### src/rtl/sol_line_arbiter_if.sv
// Byte-stream bundle between two requesters, the line arbiter and the solver input port.
// master: arbiter side; slave: requesters plus solver side.
`default_nettype none

interface sol_line_arbiter_if;
  logic       req0_valid;
  logic [7:0] req0_char;
  logic       req0_last;
  logic       req0_ready;
  logic       req1_valid;
  logic [7:0] req1_char;
  logic       req1_last;
  logic       req1_ready;
  logic       sol_valid;
  logic [7:0] sol_char;
  logic       sol_ready;

  modport master (
    input  req0_valid, req0_char, req0_last,
    input  req1_valid, req1_char, req1_last,
    input  sol_ready,
    output req0_ready, req1_ready,
    output sol_valid, sol_char
  );

  modport slave (
    output req0_valid, req0_char, req0_last,
    output req1_valid, req1_char, req1_last,
    output sol_ready,
    input  req0_ready, req1_ready,
    input  sol_valid, sol_char
  );
endinterface

`default_nettype wire

### src/rtl/sol_line_arbiter.sv
// sol_line_arbiter: line-locked round-robin arbiter feeding one solver from two byte streams.
// Optional per-requester line counters: define SOL_LINE_ARB_STATS_EN.  Rev 1.0
`default_nettype none

module sol_line_arbiter #(
  parameter logic [7:0] LINE_TERM = 8'd10,
  parameter int         CNT_W     = 16
) (
  input  wire              clk,
  input  wire              rst_n,
  sol_line_arbiter_if.master bus,
  output logic             grant_id,
  output logic             locked,
  output logic             done,
  output logic [CNT_W-1:0] line_count,
  output logic [CNT_W-1:0] line_count0,
  output logic [CNT_W-1:0] line_count1
);

  localparam logic [CNT_W-1:0] CNT_ONE = {{(CNT_W-1){1'b0}}, 1'b1};

  typedef enum logic [0:0] {
    ARB = 1'b0,
    FWD = 1'b1
  } state_t;

  state_t           state_q, state_d;
  logic             grant_q, grant_d;
  logic             ptr_q, ptr_d;
  logic [1:0]       fin_q, fin_d;
  logic             done_q, done_d;
  logic [CNT_W-1:0] line_count_q, line_count_d;

  logic             elig0, elig1;
  logic             own_valid, own_last;
  logic [7:0]       own_char;
  logic             line_end;

  always_comb begin
    state_d      = state_q;
    grant_d      = grant_q;
    ptr_d        = ptr_q;
    fin_d        = fin_q;
    done_d       = done_q | (fin_q[0] & fin_q[1] & (state_q == ARB));
    line_count_d = line_count_q;
    line_end     = 1'b0;

    bus.req0_ready = 1'b0;
    bus.req1_ready = 1'b0;
    bus.sol_valid  = 1'b0;
    bus.sol_char   = 8'd0;

    elig0     = bus.req0_valid & ~fin_q[0];
    elig1     = bus.req1_valid & ~fin_q[1];
    own_valid = grant_q ? bus.req1_valid : bus.req0_valid;
    own_char  = grant_q ? bus.req1_char  : bus.req0_char;
    own_last  = grant_q ? bus.req1_last  : bus.req0_last;

    case (state_q)
      ARB: begin
        if (elig0 || elig1) begin
          state_d = FWD;
          grant_d = (elig0 && elig1) ? ptr_q : elig1;
        end
      end
      FWD: begin
        // Ready follows sol_ready only, so sol_valid never depends on it.
        bus.sol_valid = own_valid;
        bus.sol_char  = own_valid ? own_char : 8'd0;
        if (grant_q) bus.req1_ready = bus.sol_ready;
        else         bus.req0_ready = bus.sol_ready;

        if (own_valid && bus.sol_ready && ((own_char == LINE_TERM) || own_last)) begin
          line_end     = 1'b1;
          state_d      = ARB;
          ptr_d        = ~grant_q;
          line_count_d = line_count_q + CNT_ONE;
          if (own_last) fin_d[grant_q] = 1'b1;
        end
      end
      default: state_d = ARB;
    endcase
  end

  always_ff @(posedge clk or negedge rst_n) begin
    if (!rst_n) begin
      state_q      <= ARB;
      grant_q      <= 1'b0;
      ptr_q        <= 1'b0;
      fin_q        <= 2'b00;
      done_q       <= 1'b0;
      line_count_q <= '0;
    end else begin
      state_q      <= state_d;
      grant_q      <= grant_d;
      ptr_q        <= ptr_d;
      fin_q        <= fin_d;
      done_q       <= done_d;
      line_count_q <= line_count_d;
    end
  end

  assign grant_id   = grant_q;
  assign locked     = (state_q == FWD);
  assign done       = done_q;
  assign line_count = line_count_q;

`ifdef SOL_LINE_ARB_STATS_EN
  logic [CNT_W-1:0] line_count0_q, line_count0_d;
  logic [CNT_W-1:0] line_count1_q, line_count1_d;

  always_comb begin
    line_count0_d = line_count0_q;
    line_count1_d = line_count1_q;
    if (line_end) begin
      if (grant_q) line_count1_d = line_count1_q + CNT_ONE;
      else         line_count0_d = line_count0_q + CNT_ONE;
    end
  end

  always_ff @(posedge clk or negedge rst_n) begin
    if (!rst_n) begin
      line_count0_q <= '0;
      line_count1_q <= '0;
    end else begin
      line_count0_q <= line_count0_d;
      line_count1_q <= line_count1_d;
    end
  end

  assign line_count0 = line_count0_q;
  assign line_count1 = line_count1_q;
`else
  assign line_count0 = '0;
  assign line_count1 = '0;
`endif

endmodule

`default_nettype wire

### src/flat_wrapper.sv
// flat-port wrapper written by rule: the top's interface ports become plain ports
module sol_line_arbiter_flat 
#(
  parameter logic [7:0] LINE_TERM = 8'd10,
  parameter int         CNT_W     = 16
)
  (clk, rst_n, grant_id, locked, done, line_count, line_count0, line_count1, bus_req0_valid, bus_req0_char, bus_req0_last, bus_req1_valid, bus_req1_char, bus_req1_last, bus_sol_ready, bus_req0_ready, bus_req1_ready, bus_sol_valid, bus_sol_char);
  sol_line_arbiter_if bus_i ();
  input  wire clk;
  input  wire rst_n;
  output logic grant_id;
  output logic locked;
  output logic done;
  output logic [CNT_W-1:0] line_count;
  output logic [CNT_W-1:0] line_count0;
  output logic [CNT_W-1:0] line_count1;
  input wire logic [$bits(bus_i.req0_valid)-1:0] bus_req0_valid;
  input wire logic [$bits(bus_i.req0_char)-1:0] bus_req0_char;
  input wire logic [$bits(bus_i.req0_last)-1:0] bus_req0_last;
  input wire logic [$bits(bus_i.req1_valid)-1:0] bus_req1_valid;
  input wire logic [$bits(bus_i.req1_char)-1:0] bus_req1_char;
  input wire logic [$bits(bus_i.req1_last)-1:0] bus_req1_last;
  input wire logic [$bits(bus_i.sol_ready)-1:0] bus_sol_ready;
  output wire logic [$bits(bus_i.req0_ready)-1:0] bus_req0_ready;
  output wire logic [$bits(bus_i.req1_ready)-1:0] bus_req1_ready;
  output wire logic [$bits(bus_i.sol_valid)-1:0] bus_sol_valid;
  output wire logic [$bits(bus_i.sol_char)-1:0] bus_sol_char;
  assign bus_i.req0_valid = bus_req0_valid;
  assign bus_i.req0_char = bus_req0_char;
  assign bus_i.req0_last = bus_req0_last;
  assign bus_i.req1_valid = bus_req1_valid;
  assign bus_i.req1_char = bus_req1_char;
  assign bus_i.req1_last = bus_req1_last;
  assign bus_i.sol_ready = bus_sol_ready;
  assign bus_req0_ready = bus_i.req0_ready;
  assign bus_req1_ready = bus_i.req1_ready;
  assign bus_sol_valid = bus_i.sol_valid;
  assign bus_sol_char = bus_i.sol_char;
  sol_line_arbiter #(.LINE_TERM(LINE_TERM), .CNT_W(CNT_W)) u_core (.clk(clk), .rst_n(rst_n), .bus(bus_i), .grant_id(grant_id), .locked(locked), .done(done), .line_count(line_count), .line_count0(line_count0), .line_count1(line_count1));
endmodule
### config.mk
export PLATFORM = asap7
export DESIGN_NAME = sol_line_arbiter_flat
export DESIGN_NICKNAME = d
export VERILOG_FILES = /design/src/rtl/sol_line_arbiter_if.sv /design/src/rtl/sol_line_arbiter.sv /design/src/flat_wrapper.sv
export SDC_FILE = /design/constraint.sdc
export NUM_CORES = 1
export LEC_CHECK = 0
export BUFFER_PORTS_ARGS = -buffer_cell BUFx3_ASAP7_75t_R
export CAP_MARGIN = 20
export CORE_ASPECT_RATIO = 1.25
export CORE_MARGIN = 1
export CORE_UTILIZATION = 49
export CORNER = BC
export DETAILED_ROUTE_END_ITERATION = 10
export PLACE_DENSITY = 0.82
export SYNTH_ARGS = -nofsm -noshare
export SYNTH_HDL_FRONTEND = slang
export SYNTH_SLANG_ARGS = --single-unit
### constraint.sdc
# times in ps, capacitances in fF
create_clock -name clk -period 215 [get_ports clk]
set_input_delay 43 -clock clk [delete_from_list [all_inputs] [get_ports clk]]
set_output_delay 43 -clock clk [all_outputs]
set_load 1 [all_outputs]
# Word level (Yosys, flattened, before mapping)
# Cells that the tools add are included.
# totals
wordCells	45
out_inout_bits	62
reg_bits	22
# classes
reduce_logical	9
bitwise	10
n_mux	16
eq_ne	1
add_sub_neg	1
order_cmp	2
# ops
operator	count
$mux 8	3
$add 16x1->16 const B	1
$mux 1	11
$eq 8x4->1 const B	1
$and 1x1->1	4
$logic_and 1x1->1	4
$not 1->1	4
$reduce_and 2->1	2
$reduce_and 3->1	1
$logic_or 1x1->1	2
$lt 1x2->1 const B	1
$or 2x2->2	1
$pmux 1 s2	1
$demux 1 s1	1
$ge 1x1->1 const B	1
$or 1x1->1	1

# Longest topological paths before layout
# Gate-level depths: netlist of the first run.
# depth
ltp_word	6
ltp_mapped	7

# Worst setup path before layout of the first run
# No wires, ideal clock.
# synth_path
kind	reg2reg
start	register u_core.line_count_q[1] (netlist: u_core.line_count[1])
end	register u_core.line_count_q[12] (netlist: u_core.line_count[12])
path_buffers	0
stages_incl_launch_ff	6
setup_time_ps	15.0
path_slack_ps	10.0
t_arrival_ps	189.9
synth_period_minus_slack_ps	205.0
path_cell_list	DFFASRHQNx1 OR5x2 OR3x1 OR5x1 OA211x2 AOI21x1
# synth_between
elab_chain_cells	1
# synth_rtl
element	line_no	rtl
from (decl)	sol_line_arbiter.sv:32	logic [CNT_W-1:0] line_count_q, line_count_d;
from (signal assigned)	sol_line_arbiter.sv:99	line_count_q <= line_count_d;
$add 16x1->16	sol_line_arbiter.sv:77	line_count_d = line_count_q + CNT_ONE;
# Every way passes these cells.
# A chain may end at the register's enable or synchronous reset.

# Final worst setup path of the first run
# layout_path
start	register u_core.grant_q (netlist: u_core.grant_id)
end	register u_core.line_count_q[7] (netlist: u_core.line_count[7])
# layout_between
elab_chain_cells	5
word_cells_on_any_way	8
# layout_rtl
element	line_no	rtl
from (decl)	sol_line_arbiter.sv:28	logic grant_q, grant_d;
from (signal assigned)	sol_line_arbiter.sv:95	grant_q <= grant_d;
$mux 8	sol_line_arbiter.sv:56	own_char = grant_q ? bus.req1_char : bus.req0_char;
$eq 8x4->1	sol_line_arbiter.sv:73	if (own_valid && bus.sol_ready && ((own_char == LINE_TERM) || own_last)) begin
$logic_or 1x1->1	sol_line_arbiter.sv:73	
$logic_and 1x1->1 (*)	sol_line_arbiter.sv:73	
$reduce_and 2->1 (no line) (*)	-	
# Every way passes the cells marked *; elsewhere a longest branch is shown, timed or not.

==> impl_results.md, run 1 <==
* Post-Route WL at 533 um
* Startpoint types: register
* Share of the synthesized area in the top cell type at 33.8%
* Worst Path Arrival at 246 ps
* Clock transition at the registers of the reported paths at slightly below 30 ps
* Leading cell type by number of instances after synthesis: BUFx2
* Unrepaired setup endpoints after global routing: true
* Commonest cells in the netlist: BUFx2, INVx1, DFFASRHQNx1
* P_sw at 0.0000709 W
* N_diodes at 0
* Layout Nets at 314
* Synth area leader: DFFASRHQNx1
* Max frequency at ~4.5 GHz
* Hold Crit Class: input pin to asynchronous set/reset pin
* IO Port Bufs at 52
* P per Cell Area at 7180 nW/um2
* Critical path class: register to register
* # setup viols final at 23
* Synth Area per Inst at 0.123 um2
* Syn Std Cell Area at between 20 and 25 um2
* CP cell instances: BUFx3 -> INVx3 -> BUFx6f -> BUFx6f -> OR5x1 -> AOI22x1 -> BUFx6f -> OA211x2 -> XNOR2x2
* Crit-path max FO at 15
* Final Critical Period at approximately 220 ps
* Synth area leaders: DFFASRHQNx1, BUFx2, XNOR2x2, OA211x2, AND3x1
* Final period util at 104%
* Post-synthesis sequential area ratio at 33.8%
* Final hold vios at 0
* Post-synthesis cell type count at 31
* Main synth FF type: DFFASRHQNx1
* Worst-case clock buffer depth at 2
* Global-route usage over all layers at 8.10%
* Critical path endpoint category: register
* Synthesis Warnings at 1
* CTS tree: built
* Minimum hold slack at a little over 4 ps
* P&R area growth vs syn at 32.6%
* Antenna Violating Nets Remaining at 0
* Clock Latency Late Sink at 35 ps
* Outcome: finished, violations left
* Yosys reg bits at 22
* Crit path top cell by count: BUFx6f
* Worst Skew at between 2 and 2.5 ps
* Clk pwr share at around 30%
* Pre-antenna DRT Iters at 2
* Final worst setup slack at -7.61 ps
* Final slew viol count at 0
* VDD IR max at 2.27 mV
* Vias in the first global route at approximately 2000
* Max-slew headroom at 82.5%
* Max stage delay on crit path at 46 ps
* H-tree depth at 1
* Global-route wire length before repair at 865 um
* Vias after detailed routing at between 2000 and 2500
* Gate Count Post-Synth at 200
* MaxCap Viol Count at 0
* Initial drt markers at 52
* Share of cells above drive strength 1 at 44.1%
* Die area at 82.9 um2
* Num Clock Sinks at 22
* Total gr overflow at 0
* Sw Ratio at a little under a third
* Std cell rows at 29
* CTS Buf Count at 3
* Avg WL per Cell at between 1.5 and 2 um
* DP HPWL at 437 um
* Pre-CTS WS at about 11 ps
* Slew at the pin closest to its max-slew limit at 56.1 ps
* Root Driver: BUFx2
* Die width at 8.34 um
* Sequential power share at 53.9%
* Gate power share at between 10% and 20%
* CP Data Required Time at 239 ps
* Core area at 49.5 um2
* Post-synth ARST share at 100%
* Failing checks: negative setup slack
* Leakage at about 23 nW
* P_int at 0.000164 W
* Residual DRC at 0
* RD Place Congestion at 0.568
* Die Y at 9.93 um
* Top Ports at 85
* Vias per inst at 5.76
* Initial core utilization at 49.8%
* Largest net degree at the start of global routing at 23
* Slowest-stage cell, CP: DFFASRHQNx1
==> critical path, delay by kind of cell, from the launching register on <==
family | cells | cell delay [ps]
compound gates | 2 | 37
xor+xnor | 1 | 21
buf+inv | 5 | 68
flops | 1 | 46
simple gates | 1 | 34
==> power groups by stage <==
stage / sequential [W] / clock (W) / combinational [W]
2_1_floorplan: 0.000131 / 0 / 0.0000293
3_3_place_gp: 0.000131 / 0 / 0.0000353
3_5_place_dp: 0.000131 / 0 / 0.0000354
4_1_cts: 0.000126 / 0.0000707 / 0.0000368
5_1_grt: 0.000126 / 0.0000746 / 0.0000402
6_report: 0.000126 / 0.0000705 / 0.0000377
==> area by class of cell <==
type / count / area (um2)
timing repair buffer: 73 / 6.68
clock buffer: 3 / 0.219
clock inverter: 1 / 0.0729
fill: 319 / 16.8
multi-input combinational: 110 / 12.1
tap: 58 / 1.69
inverter: 27 / 1.21
tie: 54 / 2.36
sequential: 22 / 8.34
==> cell usage in the layout (no fill, tap or decap), types with 5 or more instances in the layout <==
cell,count
BUFx3,68
TIELOx1,32
INVx1,26
DFFASRHQNx1,22
TIEHIx1,22
AND3x1,16
OA211x2,14
XNOR2x2,14
AND2x2,13
AO21x1,11
NOR2x1,5
NAND2x1,5
OR5x1,5
OR3x1,5
BUFx6f,5
==> worst paths after layout <==
check                                       startpoint                               end  slack (ps)  depth (start not counted)
max                        u_core.grant_id$_DFFE_PN0P_  u_core.line_count[7]$_DFFE_PN0P_          -8                          9
min                                              rst_n  u_core.line_count[7]$_DFFE_PN0P_           4                          1
max reg2reg                u_core.grant_id$_DFFE_PN0P_  u_core.line_count[7]$_DFFE_PN0P_          -8                          9
min reg2reg                u_core.fin_q[1]$_DFFE_PN0P_       u_core.fin_q[1]$_DFFE_PN0P_          44                          1
max in group asynchronous                        rst_n       u_core.fin_q[1]$_DFFE_PN0P_         193                          1
min in group clk                         bus_req0_last       u_core.fin_q[0]$_DFFE_PN0P_          22                          3
==> registers in the layout, summed over array words and instances, names as in the netlist <==
name,count
u_core.line_count,16
u_core.ptr_q,1
u_core.locked,1
u_core.done,1
u_core.grant_id,1
u_core.fin_q,2
==> stage by stage <==
stage	std cells	power (W)	TNS [ps]	util (%)	instance area, um2
4_1_cts	348	0.000234	-39.0	66.1	32.7
2_1_floorplan	252	0.000160	0	-	26.9
5_1_grt	348	0.000241	-195	66.1	32.7
3_5_place_dp	335	0.000166	0	63.4	31.4
3_3_place_gp	335	0.000166	0	63.4	31.4
6_report	348	0.000235	-125	66.1	32.7
==> logic make-up (layout without fill, tap and decap cells) <==
logic type	after synthesis	after routing	share of synthesized area [%]
AO/OA/AOI/OAI	39	39	17.7
XOR/XNOR	14	14	9.11
flip-flops	22	22	33.8
buffers and inverters	66	104	16.7
other	2	54	0.355
AND/OR/NAND/NOR	57	57	22.2
==> layer usage <==
metal | part of all wire [%] | routed length [um] | track usage [%] | up-vias
M1 | - | - | - | 766
M2 | 30 | 160 | 14.1 | 1059
M3 | 49 | 261 | 16.7 | 146
M4 | 16 | 83 | 5.37 | 35
M5 | 5.3 | 28 | 3.57 | 0
M6 | 0 | 0 | 0 | 0
M7 | 0 | 0 | 0 | -
==> timing repair <==
action,in CTS,in global routing
endpoints found under the setup margin,9,23
resized for setup,8,0
gates cloned,1,0
setup buffers,8,0
pin swaps,11,8
hold buffers,0,0
Note: power is estimated with default switching activity, not from simulation.
==> run 2, diff against run 1 <==
Settings changed: CORE_UTILIZATION 49 to 50, CTS_BUF_LIST from default to BUFx2_ASAP7_75t_R BUFx4_ASAP7_75t_R BUFx8_ASAP7_75t_R, PLACE_DENSITY 0.82 to 0.83.
==> impl_results.md, run 2 (synthesis results as in run 1) <==
* Outcome: finished, violations left
* Failing checks: negative setup slack
* Final worst setup slack at -8.86 ps
* Final Core Density at 69.4%
* Vias per inst at 5.77
* Vias after detailed routing at 1989
* Die area at 81.6 um2
* Global-route wire length before repair at ~860 um
* Final hold vios at 0
* Antenna Violating Nets Remaining at 0
* CP Data Required Time at 172 ps
* Clock Latency Late Sink at approximately 36 ps
* DP Area at 31.2 um2
* P&R area growth vs syn at 32.1%
* Std cell rows at 28
* Worst-case clock buffer depth at 2
* Initial drt markers at 42
* Core area at between 40 and 50 um2
* H-tree depth at 1
* DR WL M4 at between 90 and 100 um
* Worst R2R Path Depth at 7
* # setup viols final at 9
* Die Y at 9.85 um
* Global-route usage over all layers at 8.20%
* Unrepaired setup endpoints after global routing: true
* M2 wire length at about 150 um
* WP depth at 6
* N_diodes at 0
* Num Clock Sinks at 22
* CTS tree: built
* Setup_tns at -66.2 ps
* DP HPWL at 438 um
* Pre-antenna DRT Iters at 2
* Detail Route M3 WL at 263 um
* Layout Nets at 313
* Residual DRC at 0
* Hold Crit Class: input pin to asynchronous set/reset pin
* Critical path class: register to output pin
* Hold Buf Count CTS at 0
* MaxCap Viol Count at 0
* Worst Path Arrival at around 180 ps
* Initial core utilization at 52.5%
* Clock transition at the registers of the reported paths at roughly 30 ps
* Max frequency at 4.47 GHz
* Final period util at 104%
* Most common cell after layout, fill and taps aside: BUFx3
* Largest net degree at the start of global routing at 23
* Slew at the pin closest to its max-slew limit at 53.6 ps
* Buf/Inv on CP at 3
* Final Critical Period at 224 ps
* Commonest cells after routing, fill and taps aside: BUFx3, TIELOx1, INVx1
* Filler Cell Count at 292
* Worst Skew at 3.93 ps
* Post-Route WL at 533 um
* Top Ports at 85
* Cell area after layout at 32.6 um2
* Total gr overflow at 0
* VDD IR max at between 2 and 2.5 mV
* CP cell instances: BUFx6f -> AND2x4 -> AO21x2 -> BUFx6f -> AND2x2 -> BUFx3
* Multi-input combinational cell area at 12.2 um2
* Max reg flops at 16
* CTS Buf Count at 3
* Delay-heaviest family, CP: buffers and inverters
* Avg WL per Cell at about 1.5 um
* Vias in the first global route at 1967
* Root Driver: BUFx2
* Leakage at 22.6 nW
* Share of cells above drive strength 1 at ~44%
* Critical path endpoint category: output pin
* IO Port Bufs at 52
* Max stage delay on crit path at between 40 and 50 ps
* P per Cell Area at a little over 7000 nW/um2
* Post-layout total power at 0.000237 W
* FF/Latch Area at about 8.3 um2
* RD Place Congestion at 0.547
* Die width at ~8.3 um
* Final slew viol count at 0
* Slowest-stage cell, CP: DFFASRHQNx1
* Crit-path max FO at 5
* Crit path top cell by count: BUFx6f
* Startpoint types: register
* Max-slew headroom at 83.3%
run 2: changes by cell type in the layout (fill, tap and decap cells not counted):
cell,previous run,this run
AND2x2,13,12
AND2x4,0,1
BUFx6f,5,4
INVx3,2,1
INVx5,0,1
run 2: area by class of cell:
cell class / instances / share of cell area, %
Multi-Input combinational cell: 110 / 37.4
Tap cell: 56 / 5.01
Inverter: 27 / 3.80
Clock inverter: 1 / 0.224
Sequential cell: 22 / 25.6
Clock buffer: 3 / 0.671
Tie cell: 54 / 7.25
Timing Repair Buffer: 72 / 20.1
run 2: worst paths after layout:
check                                                 start                          endpoint  slack [ps]
worst max register to register  u_core.grant_id$_DFFE_PN0P_  u_core.line_count[9]$_DFFE_PN0P_           9
worst min register to register  u_core.fin_q[1]$_DFFE_PN0P_       u_core.fin_q[1]$_DFFE_PN0P_          44
worst min-delay path                                  rst_n  u_core.line_count[7]$_DFFE_PN0P_           4
worst max-delay path            u_core.grant_id$_DFFE_PN0P_                     bus_sol_valid          -9
min in group clk                              bus_req0_last       u_core.fin_q[0]$_DFFE_PN0P_          23
max in group asynchronous                             rst_n             u_core.done$_DFF_PN0_         192
run 2: worst register-to-register path: stages, from the launching register on:
cell and delay (ps):
DFFASRHQNx1 46, BUFx6f 18, AND2x4 15, AO21x2 23, BUFx3 18, AND2x2 22, OA211x2 32, XNOR2x2 21
run 2: power by group:
part           switching [W]  leakage, nW  internal [W]
clock network      0.0000493        0.179     0.0000217
registers                  0         2.81      0.000126
logic              0.0000228         19.6     0.0000166
total              0.0000721         22.6      0.000165
run 2: through the flow:
stage | hold slack [ps] | cells | setup WS, ps
final | 3.94 | 345 | -8.86
after global placement | 42.4 | 332 | 3.30
after CTS | 5.53 | 344 | -8.29
after global routing | 4.11 | 345 | -15.0
after floorplan | 26.1 | 252 | 10.0
after detailed placement | 43.4 | 332 | 0.644
run 2: layer usage:
layer | vias to the layer above | GRT usage, % | part of all wire (%)
M1 | 764 | - | -
M2 | 1033 | 14.0 | 28
M3 | 160 | 16.8 | 49
M4 | 32 | 6.12 | 18
M5 | 0 | 3.38 | 4.3
M6 | 0 | 0 | 0
M7 | - | 0 | 0
run 2: timing repair:
item,CTS,global route
setup endpoints to repair,21,11
pin swaps,3,1
gates cloned,1,0
gates resized for setup,7,0
endpoints found under the hold margin,0,0
setup buffers,7,1
==> run 3, diff against run 2 <==
==> constraint.sdc (replaced) <==
# times in ps, capacitances in fF
create_clock -name clk -period 215 [get_ports clk]
set_input_delay 32.25 -clock clk [delete_from_list [all_inputs] [get_ports clk]]
set_output_delay 32.25 -clock clk [all_outputs]
set_load 1 [all_outputs]
==> impl_results.md, run 3 (synthesis results as in run 1) <==
* CTS tree: built
* Vias per inst at between 5 and 6
* Pre-antenna DRT Iters at 2
* P&R area growth vs syn at 31.4%
* N_diodes at 0
* Worst R2R Path Depth at 7
* WP depth at 6
* Global-route wire length before repair at 843 um
* Layout Nets at 312
* Multi-input combinational cell area at 12.2 um2
* VDD IR max at 2.11 mV
* IO Port Bufs at 52
* Num Clock Sinks at 22
* Worst Skew at 3.20 ps
* Antenna Violating Nets Remaining at 0
* Residual DRC at 0
* Max stage delay on crit path at roughly 46 ps
* Critical path class: register to output pin
* Final period util at 97.2%
* Post-layout total power at 0.000251 W
* Worst-case clock buffer depth at 2
* Hold Crit Class: input pin to asynchronous set/reset pin
* Vias after detailed routing at just under 2000
* Final worst setup slack at 6.12 ps
* Share of cells above drive strength 1 at 43.4%
* CP Data Required Time at 183 ps
* Buf/Inv on CP at 4
* H-tree depth at 1
* Pre-CTS WS at 3.90 ps
* Critical path endpoint category: output pin
* # setup viols final at 0
* Max frequency at 4.79 GHz
* Crit path top cell by count: BUFx3
* Final slew viol count at 0
* Die area at 81.6 um2
* Outcome: complete, no violations
* Max reg flops at 16
* MaxCap Viol Count at 0
* Top Ports at 85
* Commonest cells after routing, fill and taps aside: BUFx3, TIELOx1, INVx1
* Avg WL per Cell at 1.53 um
* Final hold vios at 0
* Global-route usage over all layers at 7.91%
* Die Y at roughly 9.9 um
* CTS Buf Count at 3
* Final Critical Period at 209 ps
* Final Core Density at just under 70%
* Initial core utilization at 52.5%
* Total gr overflow at 0
* Die width at 8.28 um
* Clock Latency Late Sink at 35 ps
* Post-Route WL at 525 um
* CP cell instances: BUFx6f -> INVx3 -> BUFx3 -> AO21x1 -> AND3x1 -> BUFx3
* P per Cell Area at between 7000 and 8000 nW/um2
* DP HPWL at 434 um
* Std cell rows at 28
* Root Driver: BUFx2
* Max-slew headroom at 83.4%
* Startpoint types: register
* Most common cell after layout, fill and taps aside: BUFx3
* Setup_tns at 0 ps
* Crit-path max FO at 10
* FF/Latch Area at about 8.3 um2
* Core area at 46.9 um2
* RD Place Congestion at 0.551
* Largest net degree at the start of global routing at 23
* Clock transition at the registers of the reported paths at 28 ps
* Initial drt markers at 40
* Vias in the first global route at 1962
* Filler Cell Count at 268
* Slowest-stage cell, CP: DFFASRHQNx1
* Delay-heaviest family, CP: buffers and inverters
* Leakage at between 20 and 25 nW
* Inst Count DP at 332
* Worst Path Arrival at 177 ps
* Slew at the pin closest to its max-slew limit at 53.2 ps
* Non-Filler Instances at 344
## run 3: repair_timing
action                                 4_1_cts  5_1_grt
setup endpoints to repair                   10        9
cloned                                       0        1
resized for setup                            1        1
pin swaps                                    1        0
endpoints found under the hold margin       22        0
hold buffers                                 1        0
setup buffers                                5        2
## run 3: cell type report
cell class              count  share of cell area (%)
inverters                  27                    3.74
flip-flops and latches     22                    25.7
well taps                  56                    5.04
tie cells                  54                    7.29
multi-input cells         111                    37.7
repair buffers             70                    19.3
clock buffers               4                    1.22
## run 3: metrics by stage
stage          instance area (um2)  hold slack, ps
3_3_place_gp                  31.2            36.9
4_1_cts                       32.1            8.43
6_report                      32.4            6.97
2_1_floorplan                 26.9            15.3
3_5_place_dp                  31.2            37.2
5_1_grt                       32.4            6.10
## run 3: power by group
part,internal (W),switching [W],leakage [nW]
Sequential,0.000126,0,2.81
Clock,0.0000400,0.0000463,0.283
Combinational,0.0000155,0.0000226,19.1
## run 3: worst reg2reg max path, stage delays in order, from the launching register on
cell and delay, ps:
DFFASRHQNx1 46, BUFx6f 18, AND2x2 19, AO21x1 27, BUFx3 19, AND3x1 16, OA211x2 31, XNOR2x2 21
## run 3: final timing paths
| check | from | slack, ps | endpoint |
|---|---|---|---|
| worst max-delay path | u_core.grant_id$_DFFE_PN0P_ | 6 | bus_sol_char[7] |
| worst min-delay path | rst_n | 7 | u_core.line_count[6]$_DFFE_PN0P_ |
| worst max register to register | u_core.grant_id$_DFFE_PN0P_ | 8 | u_core.line_count[8]$_DFFE_PN0P_ |
| worst min register to register | u_core.fin_q[1]$_DFFE_PN0P_ | 44 | u_core.fin_q[1]$_DFFE_PN0P_ |
| max in group asynchronous | rst_n | 191 | u_core.fin_q[0]$_DFFE_PN0P_ |
| min in group clk | bus_req0_last | 13 | u_core.fin_q[0]$_DFFE_PN0P_ |
## run 3: routing by layer
| layer | share of wire [%] | track usage [%] | wire [um] | vias to the layer above |
|---|---|---|---|---|
| M2 | 29 | 13.7 | 154 | 1032 |
| M4 | 18 | 5.92 | 96 | 27 |
| M3 | 49 | 16.5 | 256 | 165 |
| M5 | 3.4 | 2.55 | 18 | 0 |
| M7 | 0 | 0 | 0 | - |
| M6 | 0 | 0 | 0 | 0 |
| M1 | - | - | - | 764 |
